<file path="src/rtl/lagarto_v_pkg.sv">
// lagarto_v_pkg: shared opcode constants, vector queue entry type and vector-class filter
package lagarto_v_pkg;
  localparam logic [6:0] OPC_OP_V     = 7'b1010111;
  localparam logic [6:0] OPC_LOAD_FP  = 7'b0000111;
  localparam logic [6:0] OPC_STORE_FP = 7'b0100111;
  localparam int VQ_ILEN = 32;
  localparam int VQ_XLEN = 64;
  typedef struct packed {
    logic [VQ_ILEN-1:0] inst;
    logic [VQ_XLEN-1:0] rs1_data;
    logic [2:0]         vsew;
  } vq_entry_t;
  function automatic logic is_vector_op(input logic [VQ_ILEN-1:0] inst);
    return inst[6:0] == OPC_OP_V || inst[6:0] == OPC_LOAD_FP || inst[6:0] == OPC_STORE_FP;
  endfunction
endpackage

</file>
<file path="src/rtl/vq_fifo.sv">
// vq_fifo: synchronous FIFO of vq_entry_t; ports clk_i/rstn_i (async low), flush_i, push_i, pop_i, din_i, dout_o, count_o, full_o, empty_o
module vq_fifo
  import lagarto_v_pkg::*;
#(
  parameter int DEPTH = 4
) (
  input  logic                   clk_i,
  input  logic                   rstn_i,
  input  logic                   flush_i,
  input  logic                   push_i,
  input  logic                   pop_i,
  input  vq_entry_t              din_i,
  output vq_entry_t              dout_o,
  output logic [$clog2(DEPTH):0] count_o,
  output logic                   full_o,
  output logic                   empty_o
);
  localparam int AW = $clog2(DEPTH);
  vq_entry_t mem [DEPTH];
  logic [AW-1:0] head, tail;
  logic wr, rd;
  assign full_o  = count_o == (AW+1)'(DEPTH);
  assign empty_o = count_o == '0;
  assign wr = push_i && !full_o && !flush_i;
  assign rd = pop_i && !empty_o && !flush_i;
  assign dout_o = mem[head];
  always_ff @(posedge clk_i or negedge rstn_i)
    if (!rstn_i) begin
      head    <= '0;
      tail    <= '0;
      count_o <= '0;
      for (int i = 0; i < DEPTH; i++) mem[i] <= '0;
    end else if (flush_i) begin
      head    <= tail;
      count_o <= '0;
    end else begin
      if (wr) mem[tail] <= din_i;
      if (wr) tail <= tail + 1'b1;
      if (rd) head <= head + 1'b1;
      count_o <= count_o + {{AW{1'b0}}, wr} - {{AW{1'b0}}, rd};
    end
endmodule

</file>
<file path="src/rtl/vector_issue_queue.sv">
// vector_issue_queue: vector-class filter + FIFO between scalar core and vector datapath.
// Ports: clk_i, rstn_i (async low), flush_i; inst_valid_i/inst_i/rs1_data_i/vsew_i/inst_ready_o in;
// vinst_valid_o/vinst_o/vrs1_data_o/vsew_o/vinst_ready_i out; count_o, issued_cnt_o, dropped_cnt_o.
// Define VIQ_BYPASS_EN for zero-latency pass-through when the queue is empty.
module vector_issue_queue
  import lagarto_v_pkg::*;
#(
  parameter int DEPTH = 4,
  parameter int XLEN  = 64,
  parameter int ILEN  = 32,
  parameter int CNT_W = 32
) (
  input  logic                   clk_i,
  input  logic                   rstn_i,
  input  logic                   flush_i,
  input  logic                   inst_valid_i,
  input  logic [ILEN-1:0]        inst_i,
  input  logic [XLEN-1:0]        rs1_data_i,
  input  logic [2:0]             vsew_i,
  output logic                   inst_ready_o,
  output logic                   vinst_valid_o,
  output logic [ILEN-1:0]        vinst_o,
  output logic [XLEN-1:0]        vrs1_data_o,
  output logic [2:0]             vsew_o,
  input  logic                   vinst_ready_i,
  output logic [$clog2(DEPTH):0] count_o,
  output logic [CNT_W-1:0]       issued_cnt_o,
  output logic [CNT_W-1:0]       dropped_cnt_o
);
  vq_entry_t din, head;
  logic full, empty, acc, isv, byp, push;
  assign din = '{inst: inst_i, rs1_data: rs1_data_i, vsew: vsew_i};
  assign inst_ready_o = !full && rstn_i;
  assign acc = inst_valid_i && inst_ready_o;
  assign isv = is_vector_op(inst_i);
`ifdef VIQ_BYPASS_EN
  assign byp = empty && !flush_i && acc && isv;
`else
  assign byp = 1'b0;
`endif
  // a bypassed entry consumed in the same cycle never occupies storage
  assign push = acc && isv && !(byp && vinst_ready_i);
  assign vinst_valid_o = !empty || byp;
  assign vinst_o     = byp ? inst_i     : head.inst;
  assign vrs1_data_o = byp ? rs1_data_i : head.rs1_data;
  assign vsew_o      = byp ? vsew_i     : head.vsew;
  vq_fifo #(.DEPTH(DEPTH)) u_fifo (
    .clk_i  (clk_i),
    .rstn_i (rstn_i),
    .flush_i(flush_i),
    .push_i (push),
    .pop_i  (vinst_ready_i),
    .din_i  (din),
    .dout_o (head),
    .count_o(count_o),
    .full_o (full),
    .empty_o(empty)
  );
  always_ff @(posedge clk_i or negedge rstn_i)
    if (!rstn_i) begin
      issued_cnt_o  <= '0;
      dropped_cnt_o <= '0;
    end else begin
      if (vinst_valid_o && vinst_ready_i && !flush_i) issued_cnt_o <= issued_cnt_o + CNT_W'(1);
      if (acc && !isv) dropped_cnt_o <= dropped_cnt_o + CNT_W'(1);
    end
endmodule
</file>
<file path="config.mk">
export PLATFORM = asap7
export DESIGN_NAME = vector_issue_queue
export DESIGN_NICKNAME = d
export VERILOG_FILES = /design/src/rtl/lagarto_v_pkg.sv /design/src/rtl/vq_fifo.sv /design/src/rtl/vector_issue_queue.sv
export SDC_FILE = /design/constraint.sdc
export NUM_CORES = 1
export LEC_CHECK = 0
export BUFFER_PORTS_ARGS = -buffer_cell BUFx2_ASAP7_75t_R
export CORE_ASPECT_RATIO = 0.6
export CORE_MARGIN = 1.5
export CORE_UTILIZATION = 54
export CORNER = BC
export CTS_BUF_LIST = BUFx8_ASAP7_75t_R
export CTS_CLUSTER_DIAMETER = 25
export DETAILED_ROUTE_END_ITERATION = 7
export PLACE_DENSITY = 0.76
export SLEW_MARGIN = 40
export SYNTH_ARGS = -nofsm -noshare
export SYNTH_HDL_FRONTEND = slang
export SYNTH_SLANG_ARGS = --single-unit
</file>
<file path="constraint.sdc">
# times in ps, capacitances in fF
create_clock -name clk_i -period 250 [get_ports clk_i]
set_input_delay 75 -clock clk_i [delete_from_list [all_inputs] [get_ports clk_i]]
set_output_delay 75 -clock clk_i [all_outputs]
set_load 2 [all_outputs]
</file>
==> results of run 1 <==
==> worst max-delay path by stage <==
stage,to,cells past startpoint
4_1_cts,vrs1_data_o[20],6
6_report,vinst_o[5],7
2_1_floorplan,issued_cnt_o[18],7
5_1_grt,vinst_o[5],7
3_5_place_dp,issued_cnt_o[18],7
3_3_place_gp,issued_cnt_o[18],7
==> registers in the layout, indices dropped and copies added, names as in the netlist <==
register / count
u_fifo.count_o: 3
u_fifo.head: 2
dropped_cnt_o: 32
u_fifo.tail: 2
u_fifo.mem: 396
issued_cnt_o: 32
==> power breakdown <==
group	switching (uW)	total [uW]	internal, uW
clock	983	2100	1110
sequential	80.7	2280	2200
combinational	734	1280	545
==> area by class of cell <==
class,instances,area share [%]
timing repair buffer,422,9.64
multi-input combinational,1465,34.5
clock buffer,61,2.64
clock inverter,18,0.205
tap,178,1.28
tie,467,5.04
sequential,467,43.7
inverter,273,3.00
==> routing by layer <==
metal  share of wire, %  routed length (um)  global-route usage, %
M4                   15                1260                   4.14
M5                  3.7                 312                   2.79
M6                0.024                   2                      0
M3                   47                3980                   23.9
M2                   34                2840                   29.1
M7                    0                   0                      0
==> metrics by stage <==
stage          utilization [%]  instance area (sq um)
6_report                  65.1                    405
2_1_floorplan                -                    363
5_1_grt                   65.1                    405
3_3_place_gp              62.5                    389
3_5_place_dp              62.5                    389
4_1_cts                   64.4                    401
==> Yosys cell counts <==
| master | n |
|---|---|
| XNOR2x1 | 1 |
| AND4x1 | 193 |
| BUFx6f | 1 |
| AOI21x1 | 2 |
| INVx1 | 273 |
| BUFx2 | 196 |
| DFFASRHQNx1 | 467 |
| OR2x2 | 10 |
| OAI21x1 | 12 |
| OR4x1 | 17 |
| NOR2x1 | 300 |
| NAND3x1 | 1 |
| OR5x1 | 12 |
| AND2x2 | 14 |
| AND3x2 | 1 |
| AO21x1 | 584 |
| NAND2x1 | 116 |
| TIEHIx1 | 1 |
| OA211x2 | 99 |
| XNOR2x2 | 52 |
| OR3x2 | 5 |
| OR3x1 | 32 |
| OR3x4 | 1 |
| AND3x1 | 4 |
| OA21x2 | 7 |
| AOI211x1 | 1 |
| OR4x2 | 1 |
==> timing repair <==
action / CTS / global route
pin swaps: 2 / 5
cloned: 0 / 4
setup buffers: 3 / 9
hold buffers: 0 / 0
resized for setup: 16 / 31
setup endpoints to repair: 102 / 110
==> logic make-up after synthesis <==
group,count (synthesis),share of synthesized area (%)
other,1,0.0128
AND/OR/NAND/NOR,707,19.1
flip-flops,467,51.7
AO/OA/AOI/OAI,705,19.0
buffers and inverters,470,7.70
XOR/XNOR,53,2.49
==> cell usage in the layout, fill, tap and decap left out, types with 3 or more instances in the layout <==
cell type,count
AND2x2,13
AND3x4,3
AND4x1,193
AO21x1,582
BUFx12f,9
BUFx16f,5
BUFx2,265
BUFx3,91
BUFx4f,5
BUFx6f,44
BUFx8,62
DFFASRHQNx1,467
INVx1,282
INVx2,6
NAND2x1,116
NOR2x1,300
OA211x2,99
OA21x2,7
OAI21x1,12
OR2x2,10
OR3x1,29
OR3x2,8
OR4x1,16
OR5x1,12
TIEHIx1,467
XNOR2x2,52
==> flow_summary.yaml, run 1 <==
timing:
  layout_setup_ws_ps: -78.4
  hold_slack_ps: 21.9
  fin_crit_ps: 328
  period_share_pct: 131
  hold_viol_final: 0
  tns_ps: -6753
  maxSlewViolCount: 0
  slew_headroom_pct: 58.2
  tightest_slew_ps: 134
  finalSetupViolCount: 100
  rsz0062_at_grt: "yes"
  max_freq_mhz: 3040
  finalClockSkew_ps: 4.83
critical_path:
  worstReg2RegStart: "dropped_cnt_o[14]"
  r2r_end: "dropped_cnt_o[31]"
  crit_path_start: "u_fifo.head[0]"
  path_cells: "BUFx6f, BUFx6f, BUFx12f, NAND2x1, OA211x2, AO21x1, BUFx2"
  r2r_cells: 6
  cp_data_arrival_time_ps: 253
  path_buf_inv: 4
  path_delay_family: "buffers and inverters"
  crit_path_max_fanout: 30
  setup.worst_path.class: "reg2out"
  critPathLaunchType: "register"
  crit_required_ps: 175
  critPathSlowestCell: "DFFASRHQNx1"
  worst_path_most_repeated_cell: "BUFx6f"
  r2r_slack_ps: 3
  crit_path_end_kind: "output pin"
  slowest_delay_ps: 42
synthesis:
  synth_seq_cells: 467
  synth.distinct_cells: 27
  syn_inst: 2403
  yosysSeqAreaShare_pct: 51.7
  synth_area_leader_cell: "DFFASRHQNx1"
  yosysTopAreaCellShare_pct: 51.7
  yosysWarningCount: 1
  netlist_area_sq_um: 343
  synth_area_leaders: "DFFASRHQNx1, AO21x1, NOR2x1"
  syn_avg_cell_area_sq_um: 0.143
run:
  max_cap_viol_count: 0
layout:
  multi_input_area_sq_um: 140
  area_delta_synth_final_pct: 18.2
  fin_nets: 3249
  regArea_sq_um: 177
  fill_cells: 3131
  n_antenna_cell: 0
  drive_gt1_share_pct: 21.8
  finalNonFillerCells: 3351
die:
  die_area_sq_um: 800
  die_width_um: 35.5
  rows: 71
  fp.dieH_um: 22.5
  start_util_pct: 55.1
  io_pins: 272
  coreArea_sq_um: 622
drt:
  wirelength_um: 8390
  drtIter0Drc: 882
  viasPerCell: 7.75
  ant_nets: 0
  drc_errors: 0
  via_count: 25954
  post_drt_wl_per_cell_um: 2.50
  firstDrtPassIters: 4
min_path:
  min_path_cells: 2
  hp-class: "in2reg"
  hold_end: "u_fifo.mem[180]"
  hp-start: "inst_i[14]"
clock_tree:
  root_buffer: "BUFx8"
  clk_latency_ps: 69
  cts_tree: "built"
  cts_sinks: 467
  htree_levels: 2
  cts_buffers: 49
  clk_path_buf_depth: 3
  clkTransAtPathRegs_ps: 13
global_routing:
  grt_overflow: 0
  grt_util_all_layers_pct: 12.2
  grt_pass1_vias: 23115
  grt_max_degree: 122
  grt_pass1_wl_um: 12800
placed_design:
  dpl.hpwl_um: 5460
  dp.cells: 3251
  dp_slack_ps: -21.3
  gp_congestion: 0.576
  io_buffers: 271
outcome:
  violations: "setup timing"
  outcome: "complete, but fails checks"
power_and_ir_drop:
  leakage_uw: 0.214
  irDropWorstVdd_uv: 5950
  total_power_uw: 5650
  pwr_density_cell_nw_per_um2: 14000
No activity file was read; power rests on OpenSTA's default activity.
==> inputs of run 2 (changes only) <==
--- a/config.mk
+++ b/config.mk
@@ -13,7 +13,8 @@
 export CTS_BUF_LIST = BUFx8_ASAP7_75t_R
 export CTS_CLUSTER_DIAMETER = 25
 export DETAILED_ROUTE_END_ITERATION = 7
-export PLACE_DENSITY = 0.76
+export PLACE_DENSITY = 0.73
+export RECOVER_POWER = 50
 export SLEW_MARGIN = 40
 export SYNTH_ARGS = -nofsm -noshare
 export SYNTH_HDL_FRONTEND = slang
==> constraint.sdc (replaced) <==
# times in ps, capacitances in fF
create_clock -name clk_i -period 330 [get_ports clk_i]
set_input_delay 99 -clock clk_i [delete_from_list [all_inputs] [get_ports clk_i]]
set_output_delay 99 -clock clk_i [all_outputs]
set_load 2 [all_outputs]
==> run 2 against run 1 <==
  * The run ends with slew limit, setup timing unresolved
  * Critical path type unchanged
  * Critical path depth decreased by 2
  * Count of clock-buffer cells in the layout rose by 1
  * First-iteration DRC count is 0.34% higher
==> flow_summary.yaml, run 2 (synthesis gave the netlist of run 1 again) <==
power_and_ir_drop:
  clkPwrFrac_pct: 37.1
  pwr-share-seq_pct: 40.0
  switching_share_pct: 31.8
  irDropWorstVdd_uv: 6070
  pwr-share-comb_pct: 22.9
  pwr_density_cell_nw_per_um2: 10800
  p_sw_uw: 1380
  leakage_uw: 0.211
  p_int_uw: 2970
critical_path:
  path_cells: "INVx3, BUFx6f, OA211x2, AO21x1, BUFx3"
  crit_required_ps: 231
  critical_path.endpoint: "vrs1_data_o[47]"
  crit_path_end_kind: "output pin"
  crit_path_start: "u_fifo.head[1]"
  r2r_slack_ps: 43
  cp_data_arrival_time_ps: 246
  critPathLaunchType: "register"
  crit_path_max_fanout: 19
  worstReg2RegStart: "u_fifo.count_o[2]"
  critPathSlowestCell: "DFFASRHQNx1"
  r2r_cells: 6
  slowest_delay_ps: 51
  r2r_end: "u_fifo.mem[49]"
  setup.worst_path.class: "reg2out"
timing:
  tns_ps: -956
  period_share_pct: 104
  finalClockSkew_ps: 6.49
  hold_slack_ps: 37.9
  finalSetupViolCount: 99
  max_freq_mhz: 2900
  tightest_slew_ps: 357
  rsz0062_at_grt: "yes"
  layout_setup_ws_ps: -14.8
  slew_headroom_pct: -11.6
  maxSlewViolCount: 123
  hold_viol_final: 0
  fin_crit_ps: 345
drt:
  viasPerCell: 7.87
  wirelength_um: 8640
  drtIter0Drc: 885
  via_count: 26011
  post_drt_wl_per_cell_um: 2.61
  firstDrtPassIters: 4
  ant_nets: 0
  drc_errors: 0
placed_design:
  dpl.hpwl_um: 5210
  io_buffers: 271
  dpl-instance-area_sq_um: 382
  gp_congestion: 0.564
min_path:
  hp-class: "reg2reg"
clock_tree:
  clk_latency_ps: 70
  cts_buffers: 49
  clk_path_buf_depth: 3
  postCtsHoldBufs: 0
  root_buffer: "BUFx8"
  htree_levels: 2
  cts_tree: "built"
  clkTransAtPathRegs_ps: 13
  cts_sinks: 467
layout:
  top_register: "u_fifo.mem"
  final_common_cell: "AO21x1"
  largestRegisters: "u_fifo.mem (396), dropped_cnt_o (32), issued_cnt_o (32)"
  multi_input_area_sq_um: 140
  fin_nets: 3200
  fill_cells: 3207
  final_cell_mix: "AO21x1, DFFASRHQNx1, TIEHIx1, NOR2x1, INVx1"
  regArea_sq_um: 177
  n_antenna_cell: 0
  largest_register_ffs: 396
  area_delta_synth_final_pct: 17.8
  fin_area_sq_um: 403
  drive_gt1_share_pct: 20.5
die:
  io_pins: 272
  start_util_pct: 55.1
  fp.dieH_um: 22.5
  coreArea_sq_um: 622
  rows: 71
  die_area_sq_um: 800
  die_width_um: 35.5
run:
  max_cap_viol_count: 0
global_routing:
  grt_pass1_wl_um: 12600
  grt_overflow: 0
  grt_pass1_vias: 22751
  grt_util_all_layers_pct: 12.1
  grt_max_degree: 116
outcome:
  outcome: "complete, but fails checks"
  violations: "slew limit, setup timing"
run 2: changes by cell type in the layout (fill, tap and decap cells not counted), sizes merged:
cell  before  now
INV      291  296
BUF      483  434
run 2: power groups by stage:
stage	Combinational, uW	Sequential (uW)	Clock, uW
4_1_cts	924	1740	1620
2_1_floorplan	628	1760	0
5_1_grt	1040	1740	1700
3_5_place_dp	896	1770	0
6_report	997	1740	1620
3_3_place_gp	891	1770	0
run 2: through the flow:
| step | setup WS (ps) | utilization, % | instances | power (uW) |
|---|---|---|---|---|
| 6_report | -14.8 | 64.8 | 3307 | 4350 |
| 5_1_grt | -24.7 | 64.8 | 3307 | 4480 |
| 4_1_cts | -19.5 | 63.7 | 3276 | 4280 |
| 3_5_place_dp | 24.5 | 61.4 | 3188 | 2670 |
| 3_3_place_gp | 28.0 | 61.4 | 3188 | 2660 |
| 2_1_floorplan | 40.8 | - | 2869 | 2380 |
run 2: worst max-delay path, delay by kind of cell, from the launching register on:
family | cells | cell delay (ps)
flops | 1 | 51
buf+inv | 3 | 63
compound gates | 2 | 52
run 2: worst min path at each step:
stage                               start              end  cells past startpoint
after floorplan           u_fifo.mem[364]  u_fifo.mem[364]                      1
after global placement    u_fifo.mem[364]  u_fifo.mem[364]                      1
after detailed placement   u_fifo.mem[67]   u_fifo.mem[67]                      1
after CTS                 u_fifo.mem[364]  u_fifo.mem[364]                      1
after global routing       u_fifo.mem[67]   u_fifo.mem[67]                      1
final                      u_fifo.mem[67]   u_fifo.mem[67]                      1
run 2: timing repair:
| action | in CTS | in global routing |
|---|---|---|
| setup buffers | 3 | 3 |
| endpoints found under the setup margin | 99 | 99 |
| pin swaps | 0 | 17 |
| cloned | 1 | 26 |
| resized for setup | 71 | 118 |
| endpoints found under the hold margin | 0 | 0 |
run 2: per-layer routing:
| metal | routed length, um | GRT usage, % | share of wire [%] | vias up |
|---|---|---|---|---|
| M6 | 8 | 0 | 0.093 | 0 |
| M2 | 2850 | 29.0 | 33 | 14206 |
| M3 | 4060 | 23.3 | 47 | 2487 |
| M7 | 0 | 0 | 0 | - |
| M1 | - | - | - | 8994 |
| M4 | 1340 | 3.64 | 16 | 318 |
| M5 | 388 | 3.75 | 4.5 | 6 |
run 2: area by class of cell:
type / instances / area share, %
multi-input cells: 1465 / 34.7
repair inverters: 1 / 0.0108
clock buffers: 62 / 2.69
well taps: 178 / 1.29
inverters: 273 / 2.97
clock inverters: 22 / 0.264
flip-flops and latches: 467 / 43.9
tie cells: 467 / 5.06
repair buffers: 372 / 9.13
==> inputs of run 3 (changes only) <==
--- a/config.mk
+++ b/config.mk
@@ -13,8 +13,8 @@
 export CTS_BUF_LIST = BUFx8_ASAP7_75t_R
 export CTS_CLUSTER_DIAMETER = 25
 export DETAILED_ROUTE_END_ITERATION = 7
-export PLACE_DENSITY = 0.73
-export RECOVER_POWER = 50
+export PLACE_DENSITY = 0.76
+export RECOVER_POWER = 25
 export SLEW_MARGIN = 40
 export SYNTH_ARGS = -nofsm -noshare
 export SYNTH_HDL_FRONTEND = slang
==> constraint.sdc (replaced) <==
# times in ps, capacitances in fF
create_clock -name clk_i -period 290 [get_ports clk_i]
set_input_delay 87 -clock clk_i [delete_from_list [all_inputs] [get_ports clk_i]]
set_output_delay 87 -clock clk_i [all_outputs]
set_load 2 [all_outputs]
==> run 3 against run 2 <==
  * The run ends with capacitance limit, slew limit, setup timing unresolved
  * Highest routed layer unchanged
  * Clock skew is 1.6 ps lower
  * Sequential share of layout area is 0.41 points lower
  * Critical path depth is 1 lower
  * Sequential power is 14% higher
  * Global-route usage is 0.50 points higher
  * Largest cell class unchanged
  * Total power is 12% higher
==> flow_summary.yaml, run 3 (synthesis gave the netlist of run 1 again) <==
placed_design:
  dp_slack_ps: 3.87
  dpl.hpwl_um: 5350
  io_buffers: 271
  gp_congestion: 0.568
  dp.cells: 3211
power_and_ir_drop:
  clkPwrFrac_pct: 35.5
  irDropWorstVdd_uv: 5430
  p_int_uw: 3300
  leakage_uw: 0.215
  pwr-share-seq_pct: 40.6
  switching_share_pct: 32.1
  pwr-share-comb_pct: 23.9
  p_sw_uw: 1560
  pwr_density_cell_nw_per_um2: 12000
timing:
  hold_viol_final: 0
  tightest_slew_ps: 349
  rsz0062_at_grt: "yes"
  hold_slack_ps: 35.0
  maxSlewViolCount: 101
  slew_headroom_pct: -9.03
  layout_setup_ws_ps: -82.4
  period_share_pct: 128
  finalSetupViolCount: 291
  fin_crit_ps: 372
  finalClockSkew_ps: 4.90
  max_freq_mhz: 2690
die:
  io_pins: 272
  fp.dieH_um: 22.5
  die_area_sq_um: 800
  die_width_um: 35.5
  rows: 71
  start_util_pct: 55.1
  coreArea_sq_um: 622
clock_tree:
  clk_latency_ps: 68
  root_buffer: "BUFx8"
  postCtsHoldBufs: 0
  clkTransAtPathRegs_ps: 13
  cts_sinks: 467
  htree_levels: 2
  cts_buffers: 50
  cts_tree: "built"
  clk_path_buf_depth: 3
run:
  max_cap_viol_count: 1
layout:
  fin_nets: 3231
  top_register: "u_fifo.mem"
  largestRegisters: "u_fifo.mem (396), dropped_cnt_o (32), issued_cnt_o (32)"
  area_delta_synth_final_pct: 18.9
  final_common_cell: "AO21x1"
  finalNonFillerCells: 3329
  multi_input_area_sq_um: 141
  regArea_sq_um: 177
  final_cell_mix: "AO21x1, DFFASRHQNx1, TIEHIx1, NOR2x1, INVx1"
  drive_gt1_share_pct: 21.5
  n_antenna_cell: 0
  largest_register_ffs: 396
  fill_cells: 3133
critical_path:
  r2r_end: "issued_cnt_o[27]"
  worstReg2RegStart: "issued_cnt_o[11]"
  r2r_cells: 6
  critical_path.endpoint: "vrs1_data_o[48]"
  crit_path_start: "u_fifo.head[1]"
  r2r_slack_ps: 27
  crit_path_max_fanout: 99
  crit_path_end_kind: "output pin"
  critPathLaunchType: "register"
  setup.worst_path.class: "reg2out"
  cp_data_arrival_time_ps: 285
  crit_required_ps: 203
global_routing:
  grt_max_degree: 103
  grt_pass1_vias: 23514
  grt_overflow: 0
  grt_pass1_wl_um: 13200
  grt_util_all_layers_pct: 12.6
drt:
  wirelength_um: 8660
  drtIter0Drc: 807
  firstDrtPassIters: 4
  ant_nets: 0
  drc_errors: 0
  via_count: 26044
  post_drt_wl_per_cell_um: 2.60
  viasPerCell: 7.82
outcome:
  violations: "capacitance limit, slew limit, setup timing"
  outcome: "complete, but fails checks"
min_path:
  hp-class: "in2reg"
[run 3: changes by cell type in the layout (fill, tap and decap cells not counted), sizes merged]
cell     previous run  this run
INV               296       292
BUF               434       459
CKINVDC             0         1
[run 3: power groups by stage]
stage / registers (uW) / clock network, uW / logic (uW)
floorplan: 2000 / 0 / 714
global route: 1980 / 1810 / 1210
CTS: 1970 / 1730 / 1130
global placement: 2010 / 0 / 1040
finish: 1980 / 1730 / 1160
detailed placement: 2010 / 0 / 1040
[run 3: how the worst min path moves through the flow]
stage / start / endpoint / slack (ps) / cells past startpoint
3_3_place_gp: u_fifo.mem[69] / u_fifo.mem[69] / 37 / 1
5_1_grt: rs1_data_i[34] / u_fifo.mem[235] / 29 / 2
4_1_cts: inst_i[29] / u_fifo.mem[195] / 30 / 2
2_1_floorplan: u_fifo.mem[364] / u_fifo.mem[364] / 36 / 1
3_5_place_dp: u_fifo.mem[365] / u_fifo.mem[365] / 37 / 1
6_report: rs1_data_i[32] / u_fifo.mem[233] / 35 / 2
[run 3: repair_timing]
item | in CTS | in global routing
gates resized for setup | 116 | 30
setup buffers | 12 | 8
cloned | 16 | 6
pin swaps | 17 | 11
setup endpoints to repair | 99 | 99
[run 3: cell type report]
cell class	instances	area share, %
timing repair buffer	403	10.1
inverter	273	2.95
tie	467	5.02
clock inverter	20	0.297
multi-input combinational	1465	34.5
tap	178	1.27
clock buffer	56	2.41
sequential	467	43.5
[run 3: worst max-delay path: stages, from the launching register on]
cell	delay (ps)
DFFASRHQNx1	49
BUFx3	19
BUFx10	26
AO21x1	45
BUFx3	16
[run 3: stage by stage]
step / cell area, sq um / power, uW / setup TNS (ps) / util (%)
floorplan: 363 / 2710 / 0 / -
global placement: 385 / 3050 / 0 / 61.9
detailed placement: 385 / 3060 / 0 / 61.9
CTS: 404 / 4840 / -4276 / 65.0
global route: 407 / 5010 / -12886 / 65.5
finish: 407 / 4870 / -9526 / 65.5
[run 3: metal layers]
layer	vias to the layer above	global-route usage, %	routed length [um]
M4	293	3.83	1420
M5	4	2.93	314
M6	0	0	1
M7	-	0	0
M3	2453	24.6	4090
M1	9046	-	-
M2	14248	30.6	2840
